## config.mk

```make
export PLATFORM = asap7
export DESIGN_NAME = vga_timing_gen
export DESIGN_NICKNAME = d
export VERILOG_FILES = /design/src/rtl/vga_pkg.sv /design/src/rtl/vga_delay_line.sv /design/src/rtl/vga_timing_gen.sv
export SDC_FILE = /design/constraint.sdc
export NUM_CORES = 1
export LEC_CHECK = 0
export BUFFER_PORTS_ARGS = -buffer_cell BUFx2_ASAP7_75t_R
export CAP_MARGIN = 20
export CORE_MARGIN = 1.2
export CORE_UTILIZATION = 50
export CORNER = TC
export CTS_CLUSTER_SIZE = 14
export DETAILED_ROUTE_END_ITERATION = 7
export MAX_ROUTING_LAYER = M5
export PLACE_DENSITY = 0.7
export SYNTH_ARGS = -nofsm -noshare
export SYNTH_HDL_FRONTEND = slang
export SYNTH_SLANG_ARGS = --single-unit
```

## constraint.sdc

```tcl
# times in ps, capacitances in fF
create_clock -name clk -period 1615 [get_ports clk]
set_clock_uncertainty 15 [all_clocks]
set_input_delay 484.5 -clock clk [delete_from_list [all_inputs] [get_ports clk]]
set_output_delay 484.5 -clock clk [all_outputs]
set_load 1 [all_outputs]
```

## src/rtl/vga_pkg.sv

```systemverilog
// Shared timing types and mode constants for the VGA timing generator.
// Every timing field is TW bits; line totals are computed two bits wider.
package vga_pkg;

    localparam int TW = 12;

    typedef struct packed {
        logic [TW-1:0] h_visible;
        logic [TW-1:0] h_front;
        logic [TW-1:0] h_sync;
        logic [TW-1:0] h_back;
        logic [TW-1:0] v_visible;
        logic [TW-1:0] v_front;
        logic [TW-1:0] v_sync;
        logic [TW-1:0] v_back;
        logic          h_pol;
        logic          v_pol;
    } vga_timing_t;

    localparam vga_timing_t VGA_640x480 = '{
        h_visible: 12'd640, h_front: 12'd16, h_sync: 12'd96, h_back: 12'd48,
        v_visible: 12'd480, v_front: 12'd10, v_sync: 12'd2,  v_back: 12'd33,
        h_pol: 1'b0, v_pol: 1'b0
    };

    localparam vga_timing_t VGA_800x600 = '{
        h_visible: 12'd800, h_front: 12'd40, h_sync: 12'd128, h_back: 12'd88,
        v_visible: 12'd600, v_front: 12'd1,  v_sync: 12'd4,   v_back: 12'd23,
        h_pol: 1'b1, v_pol: 1'b1
    };

    // Full line/frame length; the two extra bits expose overflow of TW.
    function automatic logic [TW+1:0] timing_total(
        input logic [TW-1:0] vis,
        input logic [TW-1:0] fr,
        input logic [TW-1:0] sy,
        input logic [TW-1:0] bk
    );
        return {2'b00, vis} + {2'b00, fr} + {2'b00, sy} + {2'b00, bk};
    endfunction

endpackage

```

## src/rtl/vga_delay_line.sv

```systemverilog
// Enable-gated shift register used to align sync/valid with pixel data.
// DEPTH of 0 turns the block into a plain wire.
module vga_delay_line #(
    parameter int                 WIDTH   = 5,
    parameter int                 DEPTH   = 2,
    parameter logic [WIDTH-1:0]   RST_VAL = '0
) (
    input  logic             clk,
    input  logic             reset,
    input  logic             en,
    input  logic [WIDTH-1:0] din,
    output logic [WIDTH-1:0] dout
);

    generate
        if (DEPTH == 0) begin : g_pass
            logic unused_ctrl;
            assign unused_ctrl = ^{clk, reset, en};
            assign dout = din;
        end else begin : g_shift
            logic [WIDTH-1:0] stage_q [DEPTH];

            // Shift one stage per enabled pixel; hold otherwise.
            always_ff @(posedge clk) begin
                if (reset) begin
                    for (int i = 0; i < DEPTH; i++) stage_q[i] <= RST_VAL;
                end else if (en) begin
                    stage_q[0] <= din;
                    for (int i = 1; i < DEPTH; i++) stage_q[i] <= stage_q[i-1];
                end
            end

            assign dout = stage_q[DEPTH-1];
        end
    endgenerate

endmodule

```

## src/rtl/vga_timing_gen.sv

```systemverilog
// Runtime-reconfigurable VGA timing generator with shadowed mode switch
// at frame boundaries and an enable-aligned output delay.
module vga_timing_gen
    import vga_pkg::*;
#(
    parameter int          COORD_W    = TW,
    parameter int          IDX_W      = 20,
    parameter int          FCNT_W     = 8,
    parameter int          SYNC_DELAY = 2,
    parameter vga_timing_t DEF_TIMING = VGA_640x480
) (
    input  logic               clk,
    input  logic               reset,
    input  logic               pix_ce,
    input  vga_timing_t        cfg,
    input  logic               cfg_load,
    output logic               cfg_pending,
    output logic               cfg_err,
    output logic [COORD_W-1:0] horizontal_coord,
    output logic [COORD_W-1:0] vertical_coord,
    output logic [IDX_W-1:0]   idx,
    output logic               h_sync,
    output logic               v_sync,
    output logic               valid,
    output logic               line_start,
    output logic               frame_start,
    output logic [FCNT_W-1:0]  frame_count
);

    localparam int LW = COORD_W + 2;
    localparam logic [LW-1:0] MAX_LINE = {2'b00, {COORD_W{1'b1}}};
    localparam logic [4:0] DLY_RST = {~DEF_TIMING.h_pol, ~DEF_TIMING.v_pol, 3'b000};

    vga_timing_t        active_q, active_d;
    vga_timing_t        pend_q, pend_d;
    logic               pend_vld_q, pend_vld_d;
    logic               err_q, err_d;
    logic [COORD_W-1:0] h_q, h_d;
    logic [COORD_W-1:0] v_q, v_d;
    logic [IDX_W-1:0]   idx_q, idx_d;
    logic [FCNT_W-1:0]  fcnt_q, fcnt_d;

    logic [LW-1:0] h_total, v_total;
    logic [LW-1:0] cfg_h_total, cfg_v_total;
    logic [LW-1:0] hs_start, hs_end, vs_start, vs_end;
    logic [LW-1:0] hx, vx;
    logic          h_last, v_last, frame_wrap;
    logic          cfg_ok, cfg_take;
    logic          hs_raw, vs_raw, vis_raw, ls_raw, fs_raw;
    logic          hs_pol, vs_pol;
    logic [4:0]    dly_in, dly_out;

    // Geometry of the running mode.
    always_comb begin
        h_total  = timing_total(active_q.h_visible, active_q.h_front,
                                active_q.h_sync, active_q.h_back);
        v_total  = timing_total(active_q.v_visible, active_q.v_front,
                                active_q.v_sync, active_q.v_back);
        hs_start = {2'b00, active_q.h_visible} + {2'b00, active_q.h_front};
        hs_end   = hs_start + {2'b00, active_q.h_sync};
        vs_start = {2'b00, active_q.v_visible} + {2'b00, active_q.v_front};
        vs_end   = vs_start + {2'b00, active_q.v_sync};
        hx       = {2'b00, h_q};
        vx       = {2'b00, v_q};
        h_last   = (hx == h_total - LW'(1));
        v_last   = (vx == v_total - LW'(1));
        frame_wrap = pix_ce && h_last && v_last;
    end

    // Validate an incoming mode before it may be shadowed.
    always_comb begin
        cfg_h_total = timing_total(cfg.h_visible, cfg.h_front,
                                   cfg.h_sync, cfg.h_back);
        cfg_v_total = timing_total(cfg.v_visible, cfg.v_front,
                                   cfg.v_sync, cfg.v_back);
        cfg_ok = (cfg.h_visible != '0) && (cfg.h_sync != '0) &&
                 (cfg.v_visible != '0) && (cfg.v_sync != '0) &&
                 (cfg_h_total <= MAX_LINE) && (cfg_v_total <= MAX_LINE);
        cfg_take = cfg_load && cfg_ok;
    end

    // Raw per-pixel flags from the undelayed counters.
    always_comb begin
        hs_raw  = (hx >= hs_start) && (hx < hs_end);
        vs_raw  = (vx >= vs_start) && (vx < vs_end);
        hs_pol  = active_q.h_pol ? hs_raw : ~hs_raw;
        vs_pol  = active_q.v_pol ? vs_raw : ~vs_raw;
        vis_raw = (h_q < active_q.h_visible) && (v_q < active_q.v_visible);
        ls_raw  = (h_q == '0);
        fs_raw  = ls_raw && (v_q == '0);
        dly_in  = {hs_pol, vs_pol, vis_raw, ls_raw, fs_raw};
    end

    // Raster counters, linear index and frame counter advance on pix_ce.
    always_comb begin
        h_d    = h_q;
        v_d    = v_q;
        idx_d  = idx_q;
        fcnt_d = fcnt_q;
        if (pix_ce) begin
            if (h_last) begin
                h_d = '0;
                v_d = v_last ? '0 : v_q + 1'b1;
            end else begin
                h_d = h_q + 1'b1;
            end
            if (frame_wrap) begin
                idx_d  = '0;
                fcnt_d = fcnt_q + 1'b1;
            end else if (vis_raw) begin
                idx_d = idx_q + 1'b1;
            end
        end
    end

    // Shadow register: accepted modes wait for the frame wrap.
    always_comb begin
        active_d   = active_q;
        pend_d     = pend_q;
        pend_vld_d = pend_vld_q;
        err_d      = cfg_load && !cfg_ok;
        if (frame_wrap) begin
            pend_vld_d = 1'b0;
            if (cfg_take) begin
                active_d = cfg;
            end else if (pend_vld_q) begin
                active_d = pend_q;
            end
        end else if (cfg_take) begin
            pend_d     = cfg;
            pend_vld_d = 1'b1;
        end
    end

    // State registers.
    always_ff @(posedge clk) begin
        if (reset) begin
            active_q   <= DEF_TIMING;
            pend_q     <= DEF_TIMING;
            pend_vld_q <= 1'b0;
            err_q      <= 1'b0;
            h_q        <= '0;
            v_q        <= '0;
            idx_q      <= '0;
            fcnt_q     <= '0;
        end else begin
            active_q   <= active_d;
            pend_q     <= pend_d;
            pend_vld_q <= pend_vld_d;
            err_q      <= err_d;
            h_q        <= h_d;
            v_q        <= v_d;
            idx_q      <= idx_d;
            fcnt_q     <= fcnt_d;
        end
    end

    vga_delay_line #(
        .WIDTH   (5),
        .DEPTH   (SYNC_DELAY),
        .RST_VAL (DLY_RST)
    ) u_dly (
        .clk   (clk),
        .reset (reset),
        .en    (pix_ce),
        .din   (dly_in),
        .dout  (dly_out)
    );

    assign horizontal_coord = h_q;
    assign vertical_coord   = v_q;
    assign idx              = idx_q;
    assign frame_count      = fcnt_q;
    assign cfg_pending      = pend_vld_q;
    assign cfg_err          = err_q;
    assign h_sync           = dly_out[4];
    assign v_sync           = dly_out[3];
    assign valid            = dly_out[2];
    assign line_start       = dly_out[1] & pix_ce;
    assign frame_start      = dly_out[0] & pix_ce;

endmodule

```

==> results of run 1 <==
==> per-stage QoR <==
stage	power [W]	hold slack [ps]	utilization, %
after detailed placement	0.000292	43.8	51.2
after global routing	0.000463	47.2	52.5
after CTS	0.000453	44.0	52.3
after global placement	0.000292	42.8	51.2
final	0.000452	44.0	52.5
after floorplan	0.000278	39.6	-
==> flip-flops by register name (all words and copies together) (netlist names) <==
register,count
vertical_coord,12
frame_count,8
pend_q,98
u_dly.g_shift.stage_q,10
active_q,98
cfg_pending,1
idx,20
horizontal_coord,12
cfg_err,1
==> worst paths after layout <==
check,from,to,cells after the start
setup reg to reg,active_q[26],pend_q[26],28
hold / removal,frame_count[3],frame_count[3],1
hold reg to reg,frame_count[3],frame_count[3],1
setup / recovery,active_q[26],pend_q[26],28
==> cell families after synthesis <==
logic type / Yosys count / share of synthesized area, %
xor+xnor: 168 / 8.01
flops: 260 / 22.5
buf+inv: 529 / 9.09
compound gates: 827 / 33.5
fa+ha+maj: 139 / 6.63
simple gates: 717 / 20.3
==> where the power goes <==
part           total [W]  internal (W)  switching (W)
clock           0.000164     0.0000921      0.0000724
combinational  0.0000828     0.0000381      0.0000444
sequential      0.000205      0.000201     0.00000348
total           0.000452      0.000332       0.000120
==> final cells by class <==
| type | count | share of cell area (%) |
|---|---|---|
| well taps | 238 | 1.99 |
| clock buffers | 25 | 2.03 |
| multi-input cells | 1851 | 66.1 |
| flip-flops and latches | 260 | 21.8 |
| repair buffers | 177 | 4.16 |
| clock inverters | 1 | 0.0209 |
| inverters | 309 | 3.90 |
==> cells in the final DEF, fill, tap and decap left out, types with 15 or more instances in the layout <==
cell type  synthesis  final
DFFHQNx1         260    260
NAND2x1          111    111
FAx1              56     56
OA21x2           152    152
AOI21x1           27     27
OR3x1             65     65
INVx1            308    307
AND4x1           103    103
AND2x2            89     89
OAI21x1           50     50
BUFx16f            0     20
OR5x1             51     51
MAJx2             83     83
AO221x1           15     15
AND3x1            72     72
OR2x2             83     83
AO211x2          123    123
AO22x1            18     18
OA211x2          147    147
OR4x1             35     35
AO21x1           174    172
XOR2x2            32     32
BUFx2            186    161
OA31x2            44     44
NOR2x1            74     74
XNOR2x2          134    134
AOI211x1          19     19
==> layer usage <==
layer  wire [microns]  vias to the layer above  track usage [%]  share of wire (%)
M1                  -                     9236                -                  -
M2               3290                    13785             30.1                 42
M3               3530                     1586             20.9                 45
M4                895                      102             2.60                 11
M5                118                        0             1.33                1.5
M6                  0                        0                -                  0
M7                  0                        -                -                  0
==> key figures, run 1 <==
Timing
  – Worst slew pin tran: 291 ps
  – Endpoints failing setup: 0
  – Fin crit share: 80.1%
  – Unrepaired setup endpoints after global routing: no
  – Max Slew Vio Count: 0
  – Hold Violations, Final: 0
  – Slew HR: 8.91%
  – Tmin final: 1293 ps
  – Final worst slack: 322 ps
  – Final setup TNS: 0 ps
  – Max Fclk: 773 MHz

Floorplanning
  – Die H: 28.4 microns
  – Effective utilization at floorplan: 50.8%
  – IO Pins: 161
  – # rows: 95
  – Area of the core: 663 sq um
  – Die W: 28.4 microns
  – Full die area: 804 sq um

Pwr
  – Leak Pwr: 361 nW
  – PD cells: 1300 nW/um^2
  – Max VDD drop: 0.000803 V

Synth
  – Most common flop cell mapped by yosys: DFFHQNx1
  – Yosys top cell area share: 22.5%
  – Synth cell types: 47
  – Warnings, synthesis: 1
  – Synth area leaders: DFFHQNx1, AO211x2, XNOR2x2
  – Mapped Cells: 2640
  – Sequential fraction of the synthesis area: 22.5%
  – Post-synth ARST share: 0%
  – Yosys reg bits: 260
  – Syn_area_per_cell: 0.128 sq um
  – Post-synth top cells: INVx1, DFFHQNx1, BUFx2
  – Synthesized Nets: 2798
  – Most frequent cell after synthesis: INVx1
  – Synth area leader: DFFHQNx1
  – Synthesized area: 337 sq um

CTS
  – Number of hold buffers added after cts: 0
  – H-tree depth: 1
  – Root buf cell: BUFx8
  – Cts repair resizes: 0
  – Clk pin slew, worst setup/hold paths: 14 ps
  – CTS Sinks: 260
  – Post-CTS Setup Inserts: 0
  – Clock Latency Late Sink: 94 ps
  – CTS tree: built
  – Max Root-Sink Buffers: 3
  – CTS Buf Count: 22

Setup path
  – Startpoint types: flop
  – Crit path DAT: 1363 ps
  – R2r setup slk: 322 ps
  – Cell mode on critical path: FAx1
  – Req. time, crit path: 1685 ps
  – Worst Path Max Fanout: 176
  – CP top delay family: adder cells
  – Crit. End Element: flop
  – CP max-delay cell: FAx1
  – Crit path buf inv count: 6
  – CP Class: flop to flop
  – Critical Path Max Stage Delay: 94 ps

Run status
  – Status: completed

Route
  – Total Routed Length: 7840 microns
  – Initial DRC Count: 750
  – First-pass iteration count of the detailed router: 4
  – Via-to-Cell Ratio: 8.64
  – Post-DRT Antenna Nets: 0
  – DR WL/cell: 2.74 microns
  – Vias: 24709
  – # DRC: 0

Place
  – RePlAce Congestion: 0.640
  – I/O Buffers: 160
  – Placed cell areas: 340 sq um
  – DP Cell Count: 2832
  – Pre-CTS worst setup slack: 299 ps
  – DP HPWL: 5680 microns

Hold path
  – Path category of the worst min-delay check: flop to flop

Global route
  – Largest net degree at the start of global routing: 177
  – GRT Util Overall: 14.6%
  – First-pass GRT wire length: 11900 microns
  – Congestion Overflow GR: 0
  – Vias in the first global route: 21810

Finish
  – Ant diodes: 0
  – Area grow syn2layout: 3.44%
  – Non-filler instance count after layout: 2861
  – Fillers: 3349
  – Design area: 348 sq um
  – Multi-input logic area: 230 sq um
  – Register Area: 75.8 sq um
  – NumNets Final: 2779
  – Fraction of layout instances using a drive strength above 1: 43.2%

Job
  – MaxCap Viol Count: 0
Note: power is estimated with default switching activity, not from simulation.
==> run 2: changes to the inputs <==
Clock period 1615 ps to 1310 ps, I/O delays scaled along.
==> run 2 against run 1 <==
  * Via count decreased by 0.49%
  * Register-to-register slack got worse by 210 ps
  * Critical path depth is 2 lower
  * Clock power up 24%
  * Cell area is 0.20% lower
  * Critical path type unchanged
  * Total power grew 23%
==> key figures, run 2 (same netlist as run 1, synthesis figures left out) <==
Timing
  – Tmin final: 1201 ps (-92.4 ps)
  – Fin crit share: 91.7% (+12 points)
  – Endpoints failing setup: 0 (unchanged)
  – Slew HR: 16.0% (+7.1 points)
  – Max Slew Vio Count: 0 (unchanged)
  – Final worst slack: 109 ps (-213 ps)
  – Hold Violations, Final: 0 (unchanged)
  – Worst slew pin tran: 269 ps (-22.7 ps)
  – Final setup TNS: 0 ps (unchanged)
  – Unrepaired setup endpoints after global routing: no
  – Max Fclk: 833 MHz (+7.7%)

Global route
  – GR Layer Usage M4: 2.47% (-0.13 points)
  – GR Layer Usage M3: 21.3% (+0.39 points)
  – Congestion Overflow GR: 0 (unchanged)
  – Vias in the first global route: 21891 (+0.37%)
  – GRT busiest layer: M2
  – Largest net degree at the start of global routing: 142 (-20%)
  – GR Layer Usage M2: 29.7% (-0.40 points)
  – First-pass GRT wire length: 11900 microns (about the same)
  – GRT Util Overall: 14.6% (-0.023 points)

Setup path
  – Crit path DAT: 1264 ps (-99 ps)
  – Startpoint types: flop
  – Worst Path Max Fanout: 78 (-56%)
  – CP Class: flop to flop
  – Cell mode on critical path: FAx1
  – Critical Path Max Stage Delay: 90 ps (-3 ps)
  – CP max-delay cell: FAx1
  – Req. time, crit path: 1373 ps (-312 ps)
  – Crit. End Element: flop

CTS
  – Clock Latency Late Sink: 96 ps (+2 ps)
  – Post-CTS Setup Inserts: 0 (unchanged)
  – Number of hold buffers added after cts: 0 (unchanged)
  – CTS tree: built
  – H-tree depth: 1 (unchanged)
  – CTS Buf Count: 22 (unchanged)
  – Root buf cell: BUFx8
  – Max Root-Sink Buffers: 3 (unchanged)
  – Clk pin slew, worst setup/hold paths: 14 ps (about the same)
  – Cts repair resizes: 0 (unchanged)
  – CTS Sinks: 260 (unchanged)

Floorplanning
  – Full die area: 804 sq um (unchanged)
  – Die H: 28.4 microns (unchanged)
  – Die W: 28.4 microns (unchanged)
  – Area of the core: 663 sq um (unchanged)
  – # rows: 95 (unchanged)
  – Effective utilization at floorplan: 50.8% (unchanged)
  – IO Pins: 161 (unchanged)

Route
  – Vias: 24589 (-0.49%)
  – Total Routed Length: 7810 microns (-0.34%)
  – DR WL/cell: 2.73 microns (-0.34%)
  – Initial DRC Count: 829 (+11%)
  – # DRC: 0 (unchanged)
  – Post-DRT Antenna Nets: 0 (unchanged)
  – First-pass iteration count of the detailed router: 4 (unchanged)
  – Via-to-Cell Ratio: 8.59 (-0.49%)

Run status
  – Status: completed

Finish
  – Most frequent cells in the layout: INVx1, DFFHQNx1, AO21x1, BUFx2, OA21x2
  – Fillers: 3352 (+0.090%)
  – Fraction of layout instances using a drive strength above 1: 43.2% (unchanged)
  – Ant diodes: 0 (unchanged)
  – NumNets Final: 2781 (+0.072%)
  – Most common cell after layout, fill and taps aside: INVx1
  – Area grow syn2layout: 3.23%

Place
  – DP HPWL: 5730 microns (+0.83%)
  – Pre-CTS worst setup slack: 157 ps (-142 ps)
  – RePlAce Congestion: 0.655 (+2.4%)
  – I/O Buffers: 160 (unchanged)

Pwr
  – Leak Pwr: 359 nW (-0.66%)
  – Max VDD drop: 0.000936 V (+17%)
  – PD cells: 1600 nW/um^2 (+24%)

Job
  – MaxCap Viol Count: 0 (unchanged)

Hold path
  – Path category of the worst min-delay check: flop to flop
-- run 2: changes by cell type in the layout (fill, tap and decap cells not counted) --
cell    before  now
BUFx24       3    0
BUFx6f       3    6
BUFx2      161  159
BUFx10       1    2
BUFx3       11   12
INVx3        1    0
INVx5        0    1
-- run 2: routing by layer --
| metal | vias to the layer above | wire length [microns] |
|---|---|---|
| M1 | 9238 | - |
| M2 | 13718 | 3300 |
| M3 | 1527 | 3570 |
| M4 | 106 | 814 |
| M5 | 0 | 120 |
| M6 | 0 | 0 |
| M7 | - | 0 |
-- run 2: final cells by class --
type	count	area [sq um]	area share (%)
repair buffers	179	13.9	4.00
well taps	238	6.94	2.00
inverters	309	13.6	3.90
clock buffers	23	6.94	2.00
clock inverters	1	0.102	0.0294
multi-input cells	1851	230	66.3
flip-flops and latches	260	75.8	21.8
-- run 2: report_power, final --
| group | switching, W | leakage, nW | internal (W) |
|---|---|---|---|
| combinational | 0.0000549 | 291 | 0.0000467 |
| sequential | 0.00000430 | 56.7 | 0.000248 |
| clock | 0.0000908 | 11.1 | 0.000112 |
| total | 0.000150 | 359 | 0.000407 |
-- run 2: through the flow --
step                hold WS, ps  utilization, %  cells  cell area, sq um  total power, W
floorplan                  39.6               -   2640               337        0.000342
global placement           43.2            51.3   2837               341        0.000360
detailed placement         45.3            51.3   2837               341        0.000360
CTS                        45.5            52.4   2861               348        0.000558
global route               47.2            52.4   2861               348        0.000570
finish                     46.1            52.4   2861               348        0.000558
-- run 2: final timing paths --
check	start	end	slack, ps	depth (start not counted)
worst max-delay path	active_q[38]	pend_q[4]	109	26
worst min-delay path	frame_count[3]	frame_count[3]	46	1
worst max register to register	active_q[38]	pend_q[4]	109	26
worst min register to register	frame_count[3]	frame_count[3]	46	1
-- run 2: critical path, delay by kind of cell (launching register included) --
family          cells  cell delay, ps
compound gates     10             340
fa+ha+maj           7             353
simple gates        5             173
buf+inv             4             153
flops               1              72
==> run 3: changes to the inputs <==
Settings changed: CORE_MARGIN 1.2 to unset.
==> run 3 against run 2 <==
  * The run now ends with max-slew violations unresolved
  * Clock-buffer cell count unchanged
  * Wire length increased by 0.15%
  * Register-to-register slack improved by 18 ps
  * Final cell count about the same
  * Via count increased by 0.49%
  * Total power about the same
  * Combinational power about the same
  * Cell area increased by 0.13%
  * Die area decreased by 2.8%
  * Critical path depth unchanged
  * Utilization about the same
==> key figures, run 3 (same netlist as run 1, synthesis figures left out) <==
Timing
  – Endpoints failing setup: 0 (unchanged)
  – Max Slew Vio Count: 14 (+14)
  – Fin crit share: 90.3% (-1.4 points)
  – Final setup TNS: 0 ps (unchanged)
  – Max Fclk: 845 MHz (+1.5%)
  – Tmin final: 1183 ps (-17.7 ps)
  – WHS: 43.7 ps (-2.40 ps)
  – Slew HR: -1.08% (-17 points)
  – Hold Violations, Final: 0 (unchanged)
  – Worst slew pin tran: 323 ps (+54.7 ps)
  – Unrepaired setup endpoints after global routing: no

Floorplanning
  – # rows: 95 (unchanged)
  – IO Pins: 161 (unchanged)
  – Area of the core: 665 sq um (+0.21%)
  – Full die area: 781 sq um (-2.8%)
  – Die H: 28.0 microns (-1.4%)
  – Effective utilization at floorplan: 50.7% (-0.11 points)
  – Die W: 28.0 microns (-1.4%)

CTS
  – CTS Sinks: 260 (unchanged)
  – Number of hold buffers added after cts: 0 (unchanged)
  – Max Root-Sink Buffers: 3 (unchanged)
  – H-tree depth: 1 (unchanged)
  – Root buf cell: BUFx8
  – Post-CTS Setup Inserts: 0 (unchanged)
  – Clock Latency Late Sink: 94 ps (-2 ps)
  – CTS Buf Count: 22 (unchanged)
  – CTS tree: built
  – Cts repair resizes: 0 (unchanged)
  – Clk pin slew, worst setup/hold paths: 14 ps (about the same)

Pwr
  – Max VDD drop: 0.000976 V (+4.2%)
  – Power Total: 0.000558 W (about the same)
  – PD cells: 1600 nW/um^2 (about the same)
  – Leak Pwr: 360 nW (+0.40%)

Setup path
  – Crit. End Element: flop
  – Req. time, crit path: 1371 ps (-2 ps)
  – CP Class: flop to flop
  – Crit path DAT: 1244 ps (-20 ps)
  – Startpoint types: flop
  – R2r setup slk: 127 ps (+18 ps)
  – Worst Path Max Fanout: 174 (+120%)

Finish
  – Ant diodes: 0 (unchanged)
  – Fillers: 3288 (-1.9%)
  – NumNets Final: 2782 (+0.036%)
  – Most common cell after layout, fill and taps aside: INVx1
  – Fraction of layout instances using a drive strength above 1: 43.3% (about the same)
  – Design area: 348 sq um (+0.13%)
  – Most frequent cells in the layout: INVx1, DFFHQNx1, AO21x1, BUFx2, OA21x2
  – Area grow syn2layout: 3.36%

Route
  – Post-DRT Antenna Nets: 0 (unchanged)
  – M4 routed WL: 779 microns (-4.3%)
  – DR WL/cell: 2.73 microns (+0.12%)
  – M2 WL: 3300 microns (unchanged)
  – Via-to-Cell Ratio: 8.63 (+0.46%)
  – Vias: 24710 (+0.49%)
  – First-pass iteration count of the detailed router: 4 (unchanged)
  – Initial DRC Count: 723 (-13%)
  – Wire length on M3: 3620 microns (+1.5%)
  – # DRC: 0 (unchanged)
  – Total Routed Length: 7820 microns (+0.15%)

Job
  – MaxCap Viol Count: 0 (unchanged)

Place
  – I/O Buffers: 160 (unchanged)
  – RePlAce Congestion: 0.670 (+2.3%)
  – DP HPWL: 5720 microns (about the same)
  – Placed cell areas: 341 sq um (unchanged)

Global route
  – Congestion Overflow GR: 0 (unchanged)
  – Largest net degree at the start of global routing: 175 (+23%)
  – First-pass GRT wire length: 11900 microns (+0.15%)
  – Vias in the first global route: 21889 (-0.0091%)
  – GRT Util Overall: 14.9% (+0.31 points)

Hold path
  – Path category of the worst min-delay check: flop to flop

Run status
  – Status: finished, violations left
  – Failing checks: max-slew violations
==> run 3: worst max-delay path, cell delays in order (launching register included) <==
cell and delay [ps]:
DFFHQNx1 71, OR2x2 36, FAx1 66, INVx1 29, FAx1 24, INVx1 25
FAx1 90, INVx1 42, AO22x1 33, NAND2x1 10, AO21x1 23, OAI21x1 12
MAJx2 28, MAJx2 29, MAJx2 31, AOI21x1 14, FAx1 84, OR2x2 46
AOI211x1 18, OR5x1 52, OA221x2 39, OR3x1 31, AO221x1 40, AOI21x1 61
BUFx24 67, AO211x2 62, OA211x2 27
==> run 3: metrics by stage <==
stage / utilization, % / std cells / setup WS, ps
floorplan: - / 2640 / 273
global placement: 51.2 / 2837 / 179
detailed placement: 51.2 / 2837 / 155
CTS: 52.3 / 2861 / 146
global route: 52.4 / 2862 / 82.8
finish: 52.4 / 2862 / 127
==> run 3: metal layers <==
metal | part of all wire, % | track usage (%)
M7 | 0 | -
M6 | 0 | -
M5 | 1.4 | 1.27
M4 | 10 | 2.14
M3 | 46 | 22.0
M2 | 42 | 30.4
==> run 3: final cells by class <==
| type | instances | area [sq um] | share of cell area, % |
|---|---|---|---|
| inverter | 309 | 13.6 | 3.90 |
| clock inverter | 1 | 0.102 | 0.0293 |
| sequential | 260 | 75.8 | 21.8 |
| tap | 238 | 6.94 | 1.99 |
| clock buffer | 23 | 6.94 | 1.99 |
| timing repair buffer | 180 | 14.4 | 4.13 |
| multi-input combinational | 1851 | 230 | 66.2 |
==> run 3: final timing paths <==
check,start,end,depth (start not counted)
setup / recovery,active_q[38],pend_q[86],26
hold / removal,frame_count[3],frame_count[3],1
setup reg to reg,active_q[38],pend_q[86],26
hold reg to reg,frame_count[3],frame_count[3],1
==> run 3: where the power goes <==
| part | switching (W) | leakage (nW) | internal (W) | total [W] |
|---|---|---|---|---|
| clock | 0.0000905 | 11.1 | 0.000112 | 0.000203 |
| combinational | 0.0000551 | 292 | 0.0000471 | 0.000103 |
| sequential | 0.00000428 | 56.7 | 0.000248 | 0.000253 |
| total | 0.000150 | 360 | 0.000408 | 0.000558 |
